This design was run with a modified .lib file in place of the original IHP SG13G2 PDK's. Gate delays, capacitances and power were changed (see the excerpt below), so these are not the results of the original IHP SG13G2. The PDK's .lef, .gds and wire RC files are unchanged.

## config.mk

```make
export PLATFORM = ihp-sg13g2
export DESIGN_NAME = traffic_light_driver
export DESIGN_NICKNAME = d
export VERILOG_FILES = /design/src/rtl/traffic_light_driver.sv
export SDC_FILE = /design/constraint.sdc
export NUM_CORES = 1
export LEC_CHECK = 0
export ABC_AREA = 1
export BUFFER_PORTS_ARGS = -buffer_cell sg13g2_buf_2
export CAP_MARGIN = 15
export CORE_MARGIN = 20
export CORE_UTILIZATION = 62
export DETAILED_ROUTE_END_ITERATION = 8
export GPL_TIMING_DRIVEN = 1
export LIB_FILES = /design/modified/sg13g2_stdcell_typ_1p20V_25C.lib
export PLACE_DENSITY = 0.9
export REMOVE_ABC_BUFFERS = 1
export SYNTH_ARGS = -nofsm -noshare
export SYNTH_HDL_FRONTEND = slang
export SYNTH_SLANG_ARGS = --single-unit
```

## constraint.sdc

```tcl
create_clock -name clk -period 1 [get_ports clk]
set_input_delay 0.2 -clock clk [delete_from_list [all_inputs] [get_ports clk]]
set_output_delay 0.2 -clock clk [all_outputs]
set_load 0.1 [all_outputs]
```

## src/rtl/traffic_light_driver.sv

```systemverilog
// Two-way traffic light sequencer: GREEN -> YELLOW -> ALLRED -> GREEN between the E+W and N+S
// lane patterns, with all outputs registered and illegal requests flagged for one cycle.
module traffic_light_driver #(
  parameter int unsigned MIN_GREEN     = 4,
  parameter int unsigned YELLOW_CYCLES = 3,
  parameter int unsigned ALLRED_CYCLES = 2
) (
  input  logic        clk,
  input  logic        rst,
  input  logic [7:0]  laneReq,
  output logic [11:0] lightOut,
  output logic [1:0]  phase,
  output logic        invalidReq
);

  localparam logic [7:0]  LanesEw = 8'b11001100;
  localparam logic [7:0]  LanesNs = 8'b00110011;
  localparam logic [2:0]  LampR   = 3'b100;
  localparam logic [2:0]  LampY   = 3'b010;
  localparam logic [2:0]  LampG   = 3'b001;
  localparam logic [11:0] AllRed  = 12'b100100100100;

  localparam int unsigned MaxGy  = (MIN_GREEN > YELLOW_CYCLES) ? MIN_GREEN : YELLOW_CYCLES;
  localparam int unsigned MaxCyc = (MaxGy > ALLRED_CYCLES) ? MaxGy : ALLRED_CYCLES;
  localparam int unsigned CntW   = (MaxCyc > 1) ? $clog2(MaxCyc) : 1;

  localparam logic [CntW-1:0] GreenLoad  = CntW'(MIN_GREEN - 1);
  localparam logic [CntW-1:0] YellowLoad = CntW'(YELLOW_CYCLES - 1);
  localparam logic [CntW-1:0] AllRedLoad = CntW'(ALLRED_CYCLES - 1);

  typedef enum logic [1:0] {
    StGreen  = 2'b00,
    StYellow = 2'b01,
    StAllRed = 2'b10,
    StBad    = 2'b11
  } state_e;

  state_e          state_q;
  logic [7:0]      active_q;
  logic [7:0]      target_q;
  logic [CntW-1:0] cnt_q;
  logic [11:0]     light_q;
  logic            invalid_q;
  logic            req_legal;

  assign req_legal  = (laneReq == LanesEw) || (laneReq == LanesNs);
  assign lightOut   = light_q;
  assign phase      = state_q;
  assign invalidReq = invalid_q;

  // A direction is lit with 'on' only when both of its lane bits are set; everything else is red.
  function automatic logic [11:0] lamps(input logic [7:0] lanes, input logic [2:0] on);
    logic [11:0] l;
    l = '0;
    for (int d = 0; d < 4; d++) begin
      l[3*d +: 3] = (lanes[2*d +: 2] == 2'b11) ? on : LampR;
    end
    return l;
  endfunction

  always_ff @(posedge clk) begin
    if (!rst) begin
      state_q   <= StGreen;
      active_q  <= LanesEw;
      target_q  <= LanesEw;
      cnt_q     <= GreenLoad;
      light_q   <= lamps(LanesEw, LampG);
      invalid_q <= 1'b0;
    end else begin
      invalid_q <= !req_legal;
      unique case (state_q)
        StGreen: begin
          if (cnt_q != '0) begin
            cnt_q <= cnt_q - 1'b1;
          end else if (req_legal && (laneReq != active_q)) begin
            state_q  <= StYellow;
            target_q <= laneReq;
            cnt_q    <= YellowLoad;
            light_q  <= lamps(active_q, LampY);
          end
        end
        StYellow: begin
          if (cnt_q != '0) begin
            cnt_q <= cnt_q - 1'b1;
          end else begin
            state_q <= StAllRed;
            cnt_q   <= AllRedLoad;
            light_q <= AllRed;
          end
        end
        StAllRed: begin
          if (cnt_q != '0) begin
            cnt_q <= cnt_q - 1'b1;
          end else begin
            state_q  <= StGreen;
            active_q <= target_q;
            cnt_q    <= GreenLoad;
            light_q  <= lamps(target_q, LampG);
          end
        end
        default: begin
          // Recover from the unused encoding through a full clearance phase.
          state_q <= StAllRed;
          cnt_q   <= AllRedLoad;
          light_q <= AllRed;
        end
      endcase
    end
  end

endmodule
```

## ihp-sg13g2_excerpts/config.mk

```make
# Some lines of ihp-sg13g2/config.mk
# The design's config.mk overrides what is set with ?=.
export DONT_USE_CELLS += \
sg13g2_lgcp_1 \
sg13g2_sighold \
sg13g2_slgcp_1 \
sg13g2_dfrbp_2
export MIN_ROUTING_LAYER    ?= Metal2
export MAX_ROUTING_LAYER    ?= Metal5
```

## ihp-sg13g2_excerpts/tech.lef

```lef
# Some lines of ihp-sg13g2/lef/sg13g2_tech.lef
LAYER Metal1
  TYPE ROUTING ;
  DIRECTION HORIZONTAL ;
  PITCH 0.42 ;
  WIDTH 0.16 ;
END Metal1
LAYER Metal2
  TYPE ROUTING ;
  DIRECTION VERTICAL ;
  PITCH 0.48 ;
  WIDTH 0.20 ;
END Metal2
LAYER Metal3
  TYPE ROUTING ;
  DIRECTION HORIZONTAL ;
  PITCH 0.42 ;
  WIDTH 0.20 ;
END Metal3
LAYER Metal4
  TYPE ROUTING ;
  DIRECTION VERTICAL ;
  PITCH 0.48 ;
  WIDTH 0.20 ;
END Metal4
LAYER Metal5
  TYPE ROUTING ;
  DIRECTION HORIZONTAL ;
  PITCH 0.42 ;
  WIDTH 0.20 ;
END Metal5
# Some lines of ihp-sg13g2/lef/sg13g2_stdcell.lef
SITE CoreSite
  CLASS CORE ;
  SIZE 0.48 BY 3.78 ;
END CoreSite
```

## ihp-sg13g2_excerpts/setRC.tcl

```tcl
# Some lines of ihp-sg13g2/setRC.tcl
# Resistance in kohm and capacitance in pF, per um of wire. Final timing uses extracted values instead.
set_layer_rc -layer Metal2 -resistance 2.53519E-03 -capacitance 1.69121E-04
set_layer_rc -layer Metal3 -resistance 1.54329E-03 -capacitance 1.82832E-04
set_layer_rc -layer Metal4 -resistance 6.31424E-04 -capacitance 1.66454E-04
set_layer_rc -layer Metal5 -resistance 6.84051E-04 -capacitance 8.57431E-05
set_wire_rc -signal -resistance 2.07259E-03 -capacitance 1.73072E-04
set_wire_rc -clock -resistance 2.48603E-03 -capacitance 1.44812E-04
```

## ihp-sg13g2_excerpts/modified/cells.lib

```liberty
/* modified .lib: these are not the original PDK's values */
/* An excerpt, not the whole library; the values are the modified ones that the flow read. Cells:
   for some kinds of gate, the type with the most total area after synthesis of run 1. Some cells of
   the worst setup path after synthesis of run 1 are included. Delay tables are given for some arcs
   of that path, cut to the rows and columns near its slews and loads. Further tables are examples,
   with their first few index points only. Everything else is left out. */
/* /design/modified/sg13g2_stdcell_typ_1p20V_25C.lib (modified) */
library (sg13g2_stdcell_typ_1p20V_25C) {
  delay_model : table_lookup;
  capacitive_load_unit (1,pf);
  leakage_power_unit : "1pW";
  time_unit : "1ns";
  voltage_unit : "1V";
  nom_voltage : 1.2;
  power_lut_template (POWER_7x7ds1) {
    variable_1 : input_transition_time;
    variable_2 : total_output_net_capacitance;
  }
  lu_table_template (TIMING_DELAY_7x7ds1) {
    variable_1 : input_net_transition;
    variable_2 : total_output_net_capacitance;
  }
  power_lut_template (passive_POWER_7x1ds1) {
    variable_1 : input_transition_time;
  }
  cell (sg13g2_a21oi_1) {
    area : 9.072;
    cell_leakage_power : 115.622;
    pin (Y) {
      direction : "output";
      function : "!((A1*A2)+B1)";
      internal_power () {
        related_pin : "B1";
        rise_power (POWER_7x7ds1) {
          index_1 ("0.0186, 0.0966");
          index_2 ("0.001, 0.0234, 0.039");
          values ( \
            "0.00185202, 0.00222153, 0.00218744", \
            "0.00180293, 0.00201601, 0.00205567" \
          );
        }
      }
    }
    pin (A1) {
      direction : "input";
      capacitance : 0.00274267;
      rise_capacitance : 0.00271719;
      fall_capacitance : 0.00276815;
    }
    pin (A2) {
      direction : "input";
      capacitance : 0.00277504;
      rise_capacitance : 0.0028172;
      fall_capacitance : 0.00273288;
    }
    pin (B1) {
      direction : "input";
      capacitance : 0.00261924;
      rise_capacitance : 0.00268341;
      fall_capacitance : 0.00255509;
    }
  }
  cell (sg13g2_a21oi_2) {
    area : 14.5152;
    pin (Y) {
      direction : "output";
      function : "!((A1*A2)+B1)";
      timing () {
        related_pin : "A2";
        timing_sense : negative_unate;
        timing_type : combinational;
        cell_rise (TIMING_DELAY_7x7ds1) {
          index_1 ("0.0186, 0.0966, 0.174");
          index_2 ("0.001, 0.0468");
          values ( \
            "0.033147, 0.12072", \
            "0.0510566, 0.142256", \
            "0.0614478, 0.160349" \
          );
        }
      }
    }
    pin (A1) {
      direction : "input";
      capacitance : 0.00528987;
      rise_capacitance : 0.00523988;
      fall_capacitance : 0.00533984;
    }
    pin (A2) {
      direction : "input";
      capacitance : 0.00553305;
      rise_capacitance : 0.00561594;
      fall_capacitance : 0.00545017;
    }
    pin (B1) {
      direction : "input";
      capacitance : 0.0051325;
      rise_capacitance : 0.0052613;
      fall_capacitance : 0.00500369;
    }
  }
  cell (sg13g2_and3_1) {
    area : 12.7008;
    cell_leakage_power : 180.394;
    pin (X) {
      direction : "output";
      function : "(A*B*C)";
      timing () {
        related_pin : "A";
        timing_sense : positive_unate;
        timing_type : combinational;
        cell_rise (TIMING_DELAY_7x7ds1) {
          index_1 ("0.0186, 0.0966, 0.174");
          index_2 ("0.001, 0.0234");
          values ( \
            "0.0683243, 0.125786", \
            "0.092492, 0.150342", \
            "0.110085, 0.169102" \
          );
        }
      }
    }
    pin (A) {
      direction : "input";
      capacitance : 0.00266251;
      rise_capacitance : 0.00265503;
      fall_capacitance : 0.00266997;
    }
    pin (B) {
      direction : "input";
      capacitance : 0.00264013;
      rise_capacitance : 0.00268436;
      fall_capacitance : 0.0025959;
    }
    pin (C) {
      direction : "input";
      capacitance : 0.0026486;
      rise_capacitance : 0.00270544;
      fall_capacitance : 0.00259177;
    }
  }
  cell (sg13g2_buf_4) {
    area : 14.5152;
    pin (X) {
      direction : "output";
      function : "A";
      timing () {
        related_pin : "A";
        timing_sense : positive_unate;
        timing_type : combinational;
        cell_rise (TIMING_DELAY_7x7ds1) {
          index_1 ("0.0186, 0.0966");
          index_2 ("0.001, 0.0936, 0.156");
          values ( \
            "0.0488953, 0.101066, 0.131441", \
            "0.0776678, 0.130654, 0.160871" \
          );
        }
      }
    }
    pin (A) {
      direction : "input";
      capacitance : 0.00425747;
      rise_capacitance : 0.00443808;
      fall_capacitance : 0.00407688;
    }
  }
  cell (sg13g2_buf_8) {
    area : 23.5872;
    cell_leakage_power : 741.178;
    pin (X) {
      direction : "output";
      function : "A";
    }
    pin (A) {
      direction : "input";
      capacitance : 0.00985065;
      rise_capacitance : 0.0100152;
      fall_capacitance : 0.00968613;
    }
  }
  cell (sg13g2_dfrbpq_1) {
    area : 48.9888;
    cell_leakage_power : 454.359;
    pin (Q) {
      direction : "output";
      function : "IQ";
      timing () {
        related_pin : "CLK";
        timing_sense : non_unate;
        timing_type : rising_edge;
        cell_rise (TIMING_DELAY_7x7ds1) {
          index_1 ("0.0186, 0.0966, 0.174");
          index_2 ("0.108, 0.18");
          values ( \
            "0.310273, 0.445713", \
            "0.336102, 0.471628", \
            "0.353434, 0.488907" \
          );
        }
      }
    }
    pin (CLK) {
      direction : "input";
      capacitance : 0.00243732;
      rise_capacitance : 0.00261303;
      fall_capacitance : 0.00223232;
      internal_power () {
        rise_power (passive_POWER_7x1ds1) {
          index_1 ("0.0186, 0.0966, 0.174");
          values ( \
            "0.00938978, 0.00906142, 0.00908386" \
          );
        }
      }
    }
    pin (D) {
      direction : "input";
      capacitance : 0.00124927;
      rise_capacitance : 0.00124039;
      fall_capacitance : 0.00125815;
    }
    pin (RESET_B) {
      direction : "input";
      capacitance : 0.00447626;
      rise_capacitance : 0.004485;
      fall_capacitance : 0.00446897;
    }
    ff (IQ,IQN) {
      clear : "RESET_B'";
      clocked_on : "CLK";
      next_state : "D";
    }
  }
  cell (sg13g2_inv_1) {
    area : 5.4432;
    cell_leakage_power : 61.7431;
    pin (Y) {
      direction : "output";
      function : "!(A)";
      timing () {
        related_pin : "A";
        timing_sense : negative_unate;
        timing_type : combinational;
        cell_fall (TIMING_DELAY_7x7ds1) {
          index_1 ("0.174, 0.3294");
          index_2 ("0.001, 0.0234");
          values ( \
            "0.02974, 0.089618", \
            "0.0377412, 0.119676" \
          );
        }
      }
      internal_power () {
        related_pin : "A";
        rise_power (POWER_7x7ds1) {
          index_1 ("0.0186, 0.0966");
          index_2 ("0.001, 0.0234");
          values ( \
            "0.00129061, 0.00165965", \
            "0.00129023, 0.00145422" \
          );
        }
      }
    }
    pin (A) {
      direction : "input";
      capacitance : 0.00338359;
      rise_capacitance : 0.00344466;
      fall_capacitance : 0.00332254;
    }
  }
  cell (sg13g2_nand2_1) {
    area : 7.2576;
    cell_leakage_power : 82.0581;
    pin (Y) {
      direction : "output";
      function : "!(A*B)";
    }
    pin (A) {
      direction : "input";
      capacitance : 0.00303023;
      rise_capacitance : 0.00307402;
      fall_capacitance : 0.00298643;
    }
    pin (B) {
      direction : "input";
      capacitance : 0.00312703;
      rise_capacitance : 0.00325083;
      fall_capacitance : 0.00300321;
    }
  }
  cell (sg13g2_nand2_2) {
    area : 10.8864;
    pin (Y) {
      direction : "output";
      function : "!(A*B)";
      timing () {
        related_pin : "A";
        timing_sense : negative_unate;
        timing_type : combinational;
        cell_fall (TIMING_DELAY_7x7ds1) {
          index_1 ("0.0186, 0.0966");
          index_2 ("0.001, 0.0468");
          values ( \
            "0.0219296, 0.101505", \
            "0.0384447, 0.134209" \
          );
        }
      }
    }
    pin (A) {
      direction : "input";
      capacitance : 0.0058712;
      rise_capacitance : 0.00596843;
      fall_capacitance : 0.00577398;
    }
    pin (B) {
      direction : "input";
      capacitance : 0.00599879;
      rise_capacitance : 0.00624993;
      fall_capacitance : 0.00574765;
    }
  }
  cell (sg13g2_nor2_1) {
    area : 7.2576;
    cell_leakage_power : 127.702;
    pin (Y) {
      direction : "output";
      function : "!(A+B)";
    }
    pin (A) {
      direction : "input";
      capacitance : 0.0026758;
      rise_capacitance : 0.00265072;
      fall_capacitance : 0.00270088;
    }
    pin (B) {
      direction : "input";
      capacitance : 0.00256877;
      rise_capacitance : 0.00263364;
      fall_capacitance : 0.0025039;
    }
  }
  cell (sg13g2_nor2b_2) {
    area : 12.7008;
    pin (Y) {
      direction : "output";
      function : "!(A+!B_N)";
      timing () {
        related_pin : "B_N";
        timing_sense : positive_unate;
        timing_type : combinational;
        cell_rise (TIMING_DELAY_7x7ds1) {
          index_1 ("0.0186, 0.0966");
          index_2 ("0.001, 0.0468");
          values ( \
            "0.0691304, 0.188304", \
            "0.102594, 0.221872" \
          );
        }
      }
    }
    pin (A) {
      direction : "input";
      capacitance : 0.00499105;
      rise_capacitance : 0.00512862;
      fall_capacitance : 0.00485349;
    }
    pin (B_N) {
      direction : "input";
      capacitance : 0.00235881;
      rise_capacitance : 0.00239802;
      fall_capacitance : 0.00231961;
    }
  }
  cell (sg13g2_o21ai_1) {
    area : 9.072;
    cell_leakage_power : 129.173;
    pin (Y) {
      direction : "output";
      function : "!((A1+A2)*B1)";
      timing () {
        related_pin : "A2";
        timing_sense : negative_unate;
        timing_type : combinational;
        cell_rise (TIMING_DELAY_7x7ds1) {
          index_1 ("0.0186, 0.0966, 0.174");
          index_2 ("0.001, 0.0234, 0.039");
          values ( \
            "0.0462022, 0.170928, 0.255751", \
            "0.0694389, 0.199074, 0.284176", \
            "0.0857482, 0.226568, 0.312016" \
          );
        }
      }
    }
    pin (A1) {
      direction : "input";
      capacitance : 0.00316926;
      rise_capacitance : 0.00325633;
      fall_capacitance : 0.00308218;
    }
    pin (A2) {
      direction : "input";
      capacitance : 0.00314016;
      rise_capacitance : 0.00331589;
      fall_capacitance : 0.00296444;
    }
    pin (B1) {
      direction : "input";
      capacitance : 0.00301705;
      rise_capacitance : 0.00310164;
      fall_capacitance : 0.00293246;
    }
  }
  cell (sg13g2_or2_1) {
    area : 9.072;
    cell_leakage_power : 210.258;
    pin (X) {
      direction : "output";
      function : "(A+B)";
      timing () {
        related_pin : "A";
        timing_sense : positive_unate;
        timing_type : combinational;
        cell_rise (TIMING_DELAY_7x7ds1) {
          index_1 ("0.0186, 0.0966");
          index_2 ("0.001, 0.0234");
          values ( \
            "0.0326927, 0.0709578", \
            "0.0542476, 0.0928162" \
          );
        }
      }
    }
    pin (A) {
      direction : "input";
      capacitance : 0.00278969;
      rise_capacitance : 0.00277901;
      fall_capacitance : 0.00280035;
    }
    pin (B) {
      direction : "input";
      capacitance : 0.00259575;
      rise_capacitance : 0.00265432;
      fall_capacitance : 0.00253716;
    }
  }
  cell (sg13g2_tiehi) {
    area : 7.2576;
    cell_leakage_power : 48.7755;
    pin (L_HI) {
      direction : "output";
      function : "1";
    }
  }
  cell (sg13g2_xnor2_1) {
    area : 14.5152;
    cell_leakage_power : 260.988;
    pin (Y) {
      direction : "output";
      function : "!(A^B)";
      timing () {
        related_pin : "A";
        timing_sense : non_unate;
        timing_type : combinational;
        cell_rise (TIMING_DELAY_7x7ds1) {
          index_1 ("0.0186, 0.0966, 0.174");
          index_2 ("0.001, 0.0234");
          values ( \
            "0.0353575, 0.12117", \
            "0.0532596, 0.142079", \
            "0.0643807, 0.160139" \
          );
        }
      }
    }
    pin (A) {
      direction : "input";
      capacitance : 0.00618397;
      rise_capacitance : 0.00622048;
      fall_capacitance : 0.00614746;
    }
    pin (B) {
      direction : "input";
      capacitance : 0.00559714;
      rise_capacitance : 0.00562057;
      fall_capacitance : 0.00557371;
    }
  }
}
```

(results with the modified .lib)
## Use of the excerpt's cells after synthesis of run 1

Cells by type:

| cell | count | total area (um^2) |
|---|---|---|
| dfrbpq_1 | 33 | 1616.6 |
| a21oi_1 | 34 | 308.4 |
| inv_1 | 50 | 272.2 |
| nand2_1 | 20 | 145.2 |
| a21oi_2 | 9 | 130.6 |
| nor2_1 | 16 | 116.1 |
| xnor2_1 | 8 | 116.1 |
| nand2_2 | 9 | 98.0 |
| o21ai_1 | 8 | 72.6 |
| buf_8 | 2 | 47.2 |
| buf_4 | 1 | 14.5 |
| and3_1 | 1 | 12.7 |
| nor2b_2 | 1 | 12.7 |
| or2_1 | 1 | 9.1 |
| tiehi | 1 | 7.3 |
| other types (9) | 30 | 272.1 |
| all cells | 224 | 3251.4 |

## Cell delays on the worst setup path before layout of run 1

Ideal clock, no wire load.

| launch | value |
|---|---|
| path type | reg-to-reg |
| launch clock arrival | 0.0000 ns |

Arcs:

| cell | timing arc | edge in and out | input slew (ns) | output load (pF) | arc delay (ns) |
|---|---|---|---|---|---|
| dfrbpq_1 | CLK -> Q | rise -> rise | 0.0000 | 0.1089 | 0.3058 |
| inv_1 | A -> Y | rise -> fall | 0.3032 | 0.0112 | 0.0720 |
| o21ai_1 | A2 -> Y | fall -> rise | 0.0534 | 0.0044 | 0.0761 |
| buf_4 | A -> X | rise -> rise | 0.0670 | 0.0282 | 0.0822 |
| nor2b_2 | B_N -> Y | rise -> rise | 0.0321 | 0.0207 | 0.1263 |
| buf_8 | A -> X | rise -> rise | 0.0914 | 0.0539 | 0.0774 |
| nand2_2 | A -> Y | rise -> fall | 0.0295 | 0.0054 | 0.0322 |
| a21oi_2 | A2 -> Y | fall -> rise | 0.0327 | 0.0012 | 0.0368 |

| at the end point | value |
|---|---|
| arrival time | 0.8088 ns |
| required time | 0.9196 ns |
| slack | 0.1108 ns |

(results with the modified .lib)
==> results of run 1 <==
==> critical path: cells and delay by family, from the launching register on <==
| kind | cells | cell delay (ns) |
|---|---|---|
| AOI/OAI and AO/OA | 1 | 0.07 |
| buffers and inverters | 2 | 0.19 |
| DFF | 1 | 0.15 |
| and+or+nand+nor | 3 | 0.30 |
==> path summary, 6_finish.rpt <==
kind / from / end / slack, ns / cells past startpoint
setup / recovery: phase[0]$_SDFFE_PN0P_ / target_q[5]$_SDFFE_PN0P_ / 0.21 / 6
hold reg to reg: active_q[1]$_SDFFE_PN0P_ / active_q[1]$_SDFFE_PN0P_ / 0.20 / 2
hold / removal: rst / active_q[1]$_SDFFE_PN0P_ / 0.19 / 3
setup reg to reg: phase[0]$_SDFFE_PN0P_ / target_q[5]$_SDFFE_PN0P_ / 0.21 / 6
==> layout by cell type, fill, tap and decap left out, types with 9 or more instances in the layout <==
master    instances
nand2_2           9
dfrbpq_1         33
nor3_1           11
buf_1            19
buf_4             9
a21oi_2           9
inv_1            50
tiehi            33
nand2_1          20
buf_2            24
a21oi_1          34
nor2_1           16
==> area by class of cell <==
cell class / count / area share (%)
inverters: 51 / 7.19
clock buffers: 16 / 4.67
tie cells: 33 / 6.16
flip-flops and latches: 33 / 41.6
repair buffers: 36 / 7.84
multi-input cells: 133 / 32.5
==> state kept, by name, indices dropped and copies added (netlist names) <==
register	cells
lightOut	12
active_q	8
target_q	8
cnt_q	2
phase	2
invalidReq	1
==> report_power, final <==
part           switching, uW  total [uW]  internal (uW)
clock                    323         589            266
sequential              7.77        1480           1480
combinational            123         160           37.7
==> cells by family after synthesis <==
kind of cell,synth area share [%]
compound gates,16.1
flops,49.7
xor+xnor,3.57
other cells,0.223
buf+inv,11.2
simple gates,19.3
==> routing by layer <==
metal	vias to the layer above	wire (um)	track usage (%)	part of all wire [%]
Metal1	841	-	-	-
Metal5	-	0	0	0
Metal2	660	3280	19.0	57
Metal4	0	154	0.156	2.7
Metal3	27	2330	9.46	40
==> stage by stage <==
step	TNS [ns]	utilization, %
floorplan	-0.977	-
global placement	0	75.6
detailed placement	0	75.6
CTS	0	79.3
global route	0	79.3
finish	0	79.3
==> metrics.md, run 1 <==
| Metric | Value |
|---|---|
| Crit path max-delay cell type | `dfrbpq_1` |
| CTS tree | `built` |
| Layout area overhead | `19.5%` |
| First-pass DRT Iterations | `4` |
| Post-DP HPWL | `approximately 4400 um` |
| First-pass GRT wire length | `~9200 um` |
| Max-slew violation count | `0` |
| Post-CTS Resized | `0` |
| Unique masters post-synth | `24` |
| WHS | `between 0.15 and 0.2 ns` |
| I/O pin cnt | `25` |
| Initial antenna violation count | `0` |
| Post-route minimum period | `about 0.8 ns` |
| Setup WS pre-CTS | `roughly 0.13 ns` |
| Leading area contributor after synthesis | `dfrbpq_1` |
| Skew final | `a little under 0.005 ns` |
| Rows | `18` |
| Tcrit/Tclk final | `between 70% and 80%` |
| FILL cells | `roughly 220` |
| Final instance area | `~4000 sq um` |
| Most frequent cell after synthesis | `inv_1` |
| Placed Cells | `286` |
| Syn Area/Cell | `14.5 sq um` |
| Post-CTS Setup Inserts | `0` |
| DRT iter0 DRCs | `around 110` |
| Hold WC Path Type | `primary input to flop` |
| Area share of the largest cell type after synthesis | `between 40 and 50%` |
| Cells along the critical path | `nor2_1 > inv_1 > nor2_1 > buf_1 > nand3_1 > a21oi_1` |
| Clock Tree Root | `buf_4` |
| Netlist Area Pre-Place | `roughly 3300 sq um` |
| Initial Util | `between 60 and 70%` |
| DRC Markers | `0` |
| Die ar. | `12600 sq um` |
| Clock Path Buffers | `2` |
| Non-Filler Instances | `roughly 300` |
| Tot GR Track Use | `6.82%` |
| Die Y-Extent | `approximately 110 um` |
| Worst Max-Slew Pin Slew | `between 0.15 and 0.2 ns` |
| Status | `complete, no violations` |
| Power Total | `between 2000 and 2500 uW` |
| Top post-synthesis cells by area | `dfrbpq_1, a21oi_1, inv_1` |
| Worst-Skew Late Latency | `roughly 0.15 ns` |
| Global route total overflow | `0` |
| Num tapcells | `0` |
| Register area | `roughly 1600 sq um` |
| Fmax | `1260 MHz` |
| ANT cells | `0` |
| WL final | `~5800 um` |
| H-Tree Depth | `3` |
| Die X | `roughly 110 um` |
| Static leakage | `0.0778 uW` |
| Critical Path AT | `approximately 0.85 ns` |
| Fin nets | `a little over 300` |
| Final Wtd Congestion | `0.477` |
| Port Buffer Count | `24` |
| DR vias/cell | `roughly 5` |
| Vias in the first global route | `1498` |
| Post-synth top flop | `dfrbpq_1` |
| Crit path capture type | `flop` |
| RSZ-0062 raised after global routing | `no` |
| Synth Warn # | `1` |
| Vias post-DR | `1528` |
| Mapped Cells | `224` |
| CP Max Fanout | `8` |
| Max-fanout violation count | `0` |
| Largest stage delay on the critical path | `about 0.15 ns` |
| Remaining antenna violation count | `0` |
| Post-route setup slack | `about 0.21 ns` |
| Area occupied by multi-input gates | `1260 sq um` |
| # clock sinks | `33` |
| Final hold violations | `0` |
| Setup violations, final | `0` |
| Pwr/cell area | `~570 nW/um^2` |
| Crit path top cell by count | `nor2_1` |
| Post-CTS Hold Fix Bufs | `0` |
| Avg WL per Cell | `19.1 um` |
| Largest net degree at the start of global routing | `9` |
| Cts bufs inserted | `9` |
| Commonest cells post-synth | `inv_1, a21oi_1, dfrbpq_1` |
| Slew headroom | `between 90% and 100%` |
| Core ar. | `4900 sq um` |
| Placed Area | `between 3000 and 4000 sq um` |
| Share of cells above drive strength 1 | `a little under a fifth` |
| Worst VDD drop | `roughly 7500 uV` |
| Crit Path Class | `flop to flop` |
| Critical Path RT | `between 1 and 1.5 ns` |
| Post-synthesis sequential area ratio | `49.7%` |
| Clk slew on worst S/H paths | `0.03 ns` |
| CP Launch Type | `flop` |
| Yosys reg bits | `33` |
| Max cap viols | `0` |
No activity file was read; power rests on OpenSTA's default activity.
==> inputs of run 2 (changes only) <==
ABC_AREA = 0   (was 1)
CORE_UTILIZATION = 56   (was 62)
PLACE_DENSITY = 0.83   (was 0.9)
clock period = 0.8 ns   (was 1 ns; I/O delays follow)
(results with the modified .lib)
==> run 2 against run 1 <==
Effect of this change:
- the run now ends with setup timing unresolved
- final cell count decreased by 6.3%
- non-clock buffer count increased by 29
- combinational power decreased by 17%
- wire length increased by 12%
- clock power increased by 22%
- synthesized cell count decreased by 21%
- critical path type is now primary input to flop
- largest power group unchanged
==> metrics.md, run 2 <==
| Metric | Value |
|---|---|
| Crit path capture type | `flop` |
| Top post-synthesis cells by area | `dfrbpq_1, nand2_1, nand3_1` |
| Skew final | `0.00430 ns` |
| Layout area overhead | `33.1%` |
| Static leakage | `between 0.08 and 0.09 uW` |
| Port Buffer Count | `24` |
| Most frequent cell after synthesis | `dfrbpq_1` |
| Worst-Skew Late Latency | `0.14 ns` |
| DRC Markers | `0` |
| H-Tree Depth | `3` |
| Commonest cells post-synth | `dfrbpq_1, nand2_1, nand3_1` |
| Unique masters post-synth | `27` |
| Num tapcells | `0` |
| Synth Warn # | `1` |
| Power Total | `2690 uW` |
| Fmax | `1170 MHz` |
| Reg2reg path depth | `7` |
| Global route total overflow | `0` |
| Post-synthesis sequential area ratio | `between 50 and 60%` |
| Die ar. | `~13000 sq um` |
| Mapped Cells | `177` |
| # clock sinks | `33` |
| Share of cells above drive strength 1 | `between 20% and 30%` |
| Placed Cells | `roughly 250` |
| Vias in the first global route | `1488` |
| Avg WL per Cell | `22.9 um` |
| Largest net degree at the start of global routing | `9` |
| Crit path max-delay cell type | `nand4_1` |
| Hold WC Path Type | `flop to flop` |
| CTS tree | `built` |
| WP buf/inv | `5` |
| Area share of the largest cell type after synthesis | `approximately 54%` |
| Hold path depth | `2` |
| Clock Path Buffers | `2` |
| Max-slew violation count | `0` |
| Pwr/cell area | `674 nW/um^2` |
| First-pass DRT Iterations | `4` |
| Routing usage on Metal3 | `a little under 9%` |
| Initial antenna violation count | `0` |
| Max cap viols | `0` |
| Rows | `18` |
| Status | `finished, violations left` |
| Crit Path Class | `primary input to flop` |
| Failing checks | `setup timing` |
| Final Wtd Congestion | `around 0.45` |
| Syn Area/Cell | `about 17 sq um` |
| Post-synth top flop | `dfrbpq_1` |
| Post-route minimum period | `0.854 ns` |
| Tot GR Track Use | `approximately 6.6%` |
| Cts bufs inserted | `9` |
| Remaining antenna violation count | `0` |
| Post-DP HPWL | `a little under 5000 um` |
| Die Y-Extent | `approximately 110 um` |
| CP Max Fanout | `6` |
| Largest stage delay on the critical path | `between 0.15 and 0.2 ns` |
| Metal2 Resource Use GR | `roughly a fifth` |
| Max-fanout violation count | `0` |
| Final hold violations | `0` |
| Worst VDD drop | `8140 uV` |
| Slew headroom | `between 90 and 100%` |
| Cells along the critical path | `buf_2 > nor2_1 > nand4_1 > buf_1 > a22oi_1 > buf_8 > buf_1 > buf_8 > nand2_1 > o21ai_1` |
| Core ar. | `around 5000 sq um` |
| Metal4 Resource Use GR | `less than 1%` |
| Yosys reg bits | `33` |
| Fin nets | `approximately 290` |
| Clk slew on worst S/H paths | `about 0.030 ns` |
| Total number of cells along the worst setup path | `10` |
| Clock Tree Root | `buf_4` |
| GRT busiest layer | `Metal2` |
| DRT iter0 DRCs | `approximately 150` |
| Number of flip-flops in the largest register | `12` |
| Critical Path AT | `between 0.9 and 1 ns` |
| ANT cells | `0` |
| Post-route setup slack | `-0.0536 ns` |
| Die X | `about 110 um` |
| Leading cell type in the layout, fill and taps excluded | `buf_1` |
| Vias post-DR | `roughly 1600` |
| FILL cells | `~190` |
| I/O pin cnt | `25` |
| Most frequent cells in the layout | `buf_1, tiehi, dfrbpq_1, nand2_1, buf_2` |
| First-pass GRT wire length | `roughly 9300 um` |
| Leading area contributor after synthesis | `dfrbpq_1` |
| Delay-heaviest family, CP | `buffers and inverters` |
| WL final | `6480 um` |
| RSZ-0062 raised after global routing | `yes` |
| Tcrit/Tclk final | `107%` |
| Post-Route Setup TNS | `-0.308 ns` |
| Initial Util | `roughly three fifths` |
| DR vias/cell | `slightly below 6` |
| Setup violations, final | `14` |
| Netlist Area Pre-Place | `about 3000 sq um` |
| Critical Path RT | `0.86 ns` |
| Post-CTS Hold Fix Bufs | `0` |
| Non-Filler Instances | `between 200 and 300` |
| Worst Max-Slew Pin Slew | `between 0.2 and 0.25 ns` |
| CP Launch Type | `primary input` |
-- run 2: changes by cell type after synthesis, moves of 9 or more --
cell	delta
and2_1	+9
a21oi_2	-9
nand2_2	-9
a21oi_1	-22
inv_1	-42
nor3_1	-10
-- run 2: worst paths after layout --
path / start / end / slack [ns]
worst max-delay path: laneReq[1] / lightOut[4]$_SDFFE_PN0P_ / -0.05
worst max register to register: active_q[6]$_SDFFE_PN1P_ / target_q[7]$_SDFFE_PN1P_ / -0.04
worst min register to register: lightOut[6]$_SDFFE_PN0P_ / lightOut[6]$_SDFFE_PN0P_ / 0.19
worst min-delay path: lightOut[6]$_SDFFE_PN0P_ / lightOut[6]$_SDFFE_PN0P_ / 0.19
-- run 2: what timing repair did --
| item | 4_1_cts | 5_1_grt |
|---|---|---|
| setup endpoints to repair | 11 | 25 |
| gates resized for setup | 3 | 11 |
| hold endpoints to repair | 0 | 0 |
| pin swaps | 0 | 17 |
| setup buffers | 0 | 13 |
-- run 2: kinds of logic (layout without fill, tap and decap cells) --
kind of cell	Yosys count	after routing	synth area share, %
compound gates	29	29	10.3
xor+xnor	8	8	3.87
buf+inv	15	89	3.15
flops	33	33	53.9
mux	4	4	2.66
other cells	1	33	0.242
simple gates	87	87	25.8
-- run 2: through the flow --
step | util, % | hold WS, ns | setup slack [ns] | area, sq um
final | 80.3 | 0.193 | -0.0536 | 3990
after global routing | 80.3 | 0.207 | -0.0768 | 3990
after global placement | 73.0 | 0.186 | -0.0873 | 3620
after floorplan | - | 0.178 | -0.176 | 3180
after CTS | 77.2 | 0.195 | 0.00451 | 3830
after detailed placement | 73.0 | 0.189 | -0.151 | 3620
-- run 2: metal layers --
metal / wire length (um) / part of all wire (%)
Metal5: 0 / 0
Metal3: 2230 / 34
Metal2: 3290 / 51
Metal4: 953 / 15
-- run 2: power by group --
part | switching, uW | total [uW] | internal [uW]
combinational | 96.0 | 133 | 37.0
clock | 383 | 716 | 332
sequential | 8.30 | 1840 | 1830
total | 488 | 2690 | 2200
-- run 2: final cells by class --
class,instances,area (sq um),share of cell area (%)
multi-input combinational,128,1330,33.3
inverter,8,43.5,1.09
tie,33,240,6.01
clock buffer,16,181,4.55
timing repair buffer,65,575,14.4
sequential,33,1620,40.6
-- run 2: worst reg2reg max path, delay by kind of cell (launching register included) --
kind            cells  stage delay (ns)
compound gates      3             0.29
flops               1             0.13
buf+inv             2             0.13
simple gates        1             0.14
xor+xnor            1             0.07
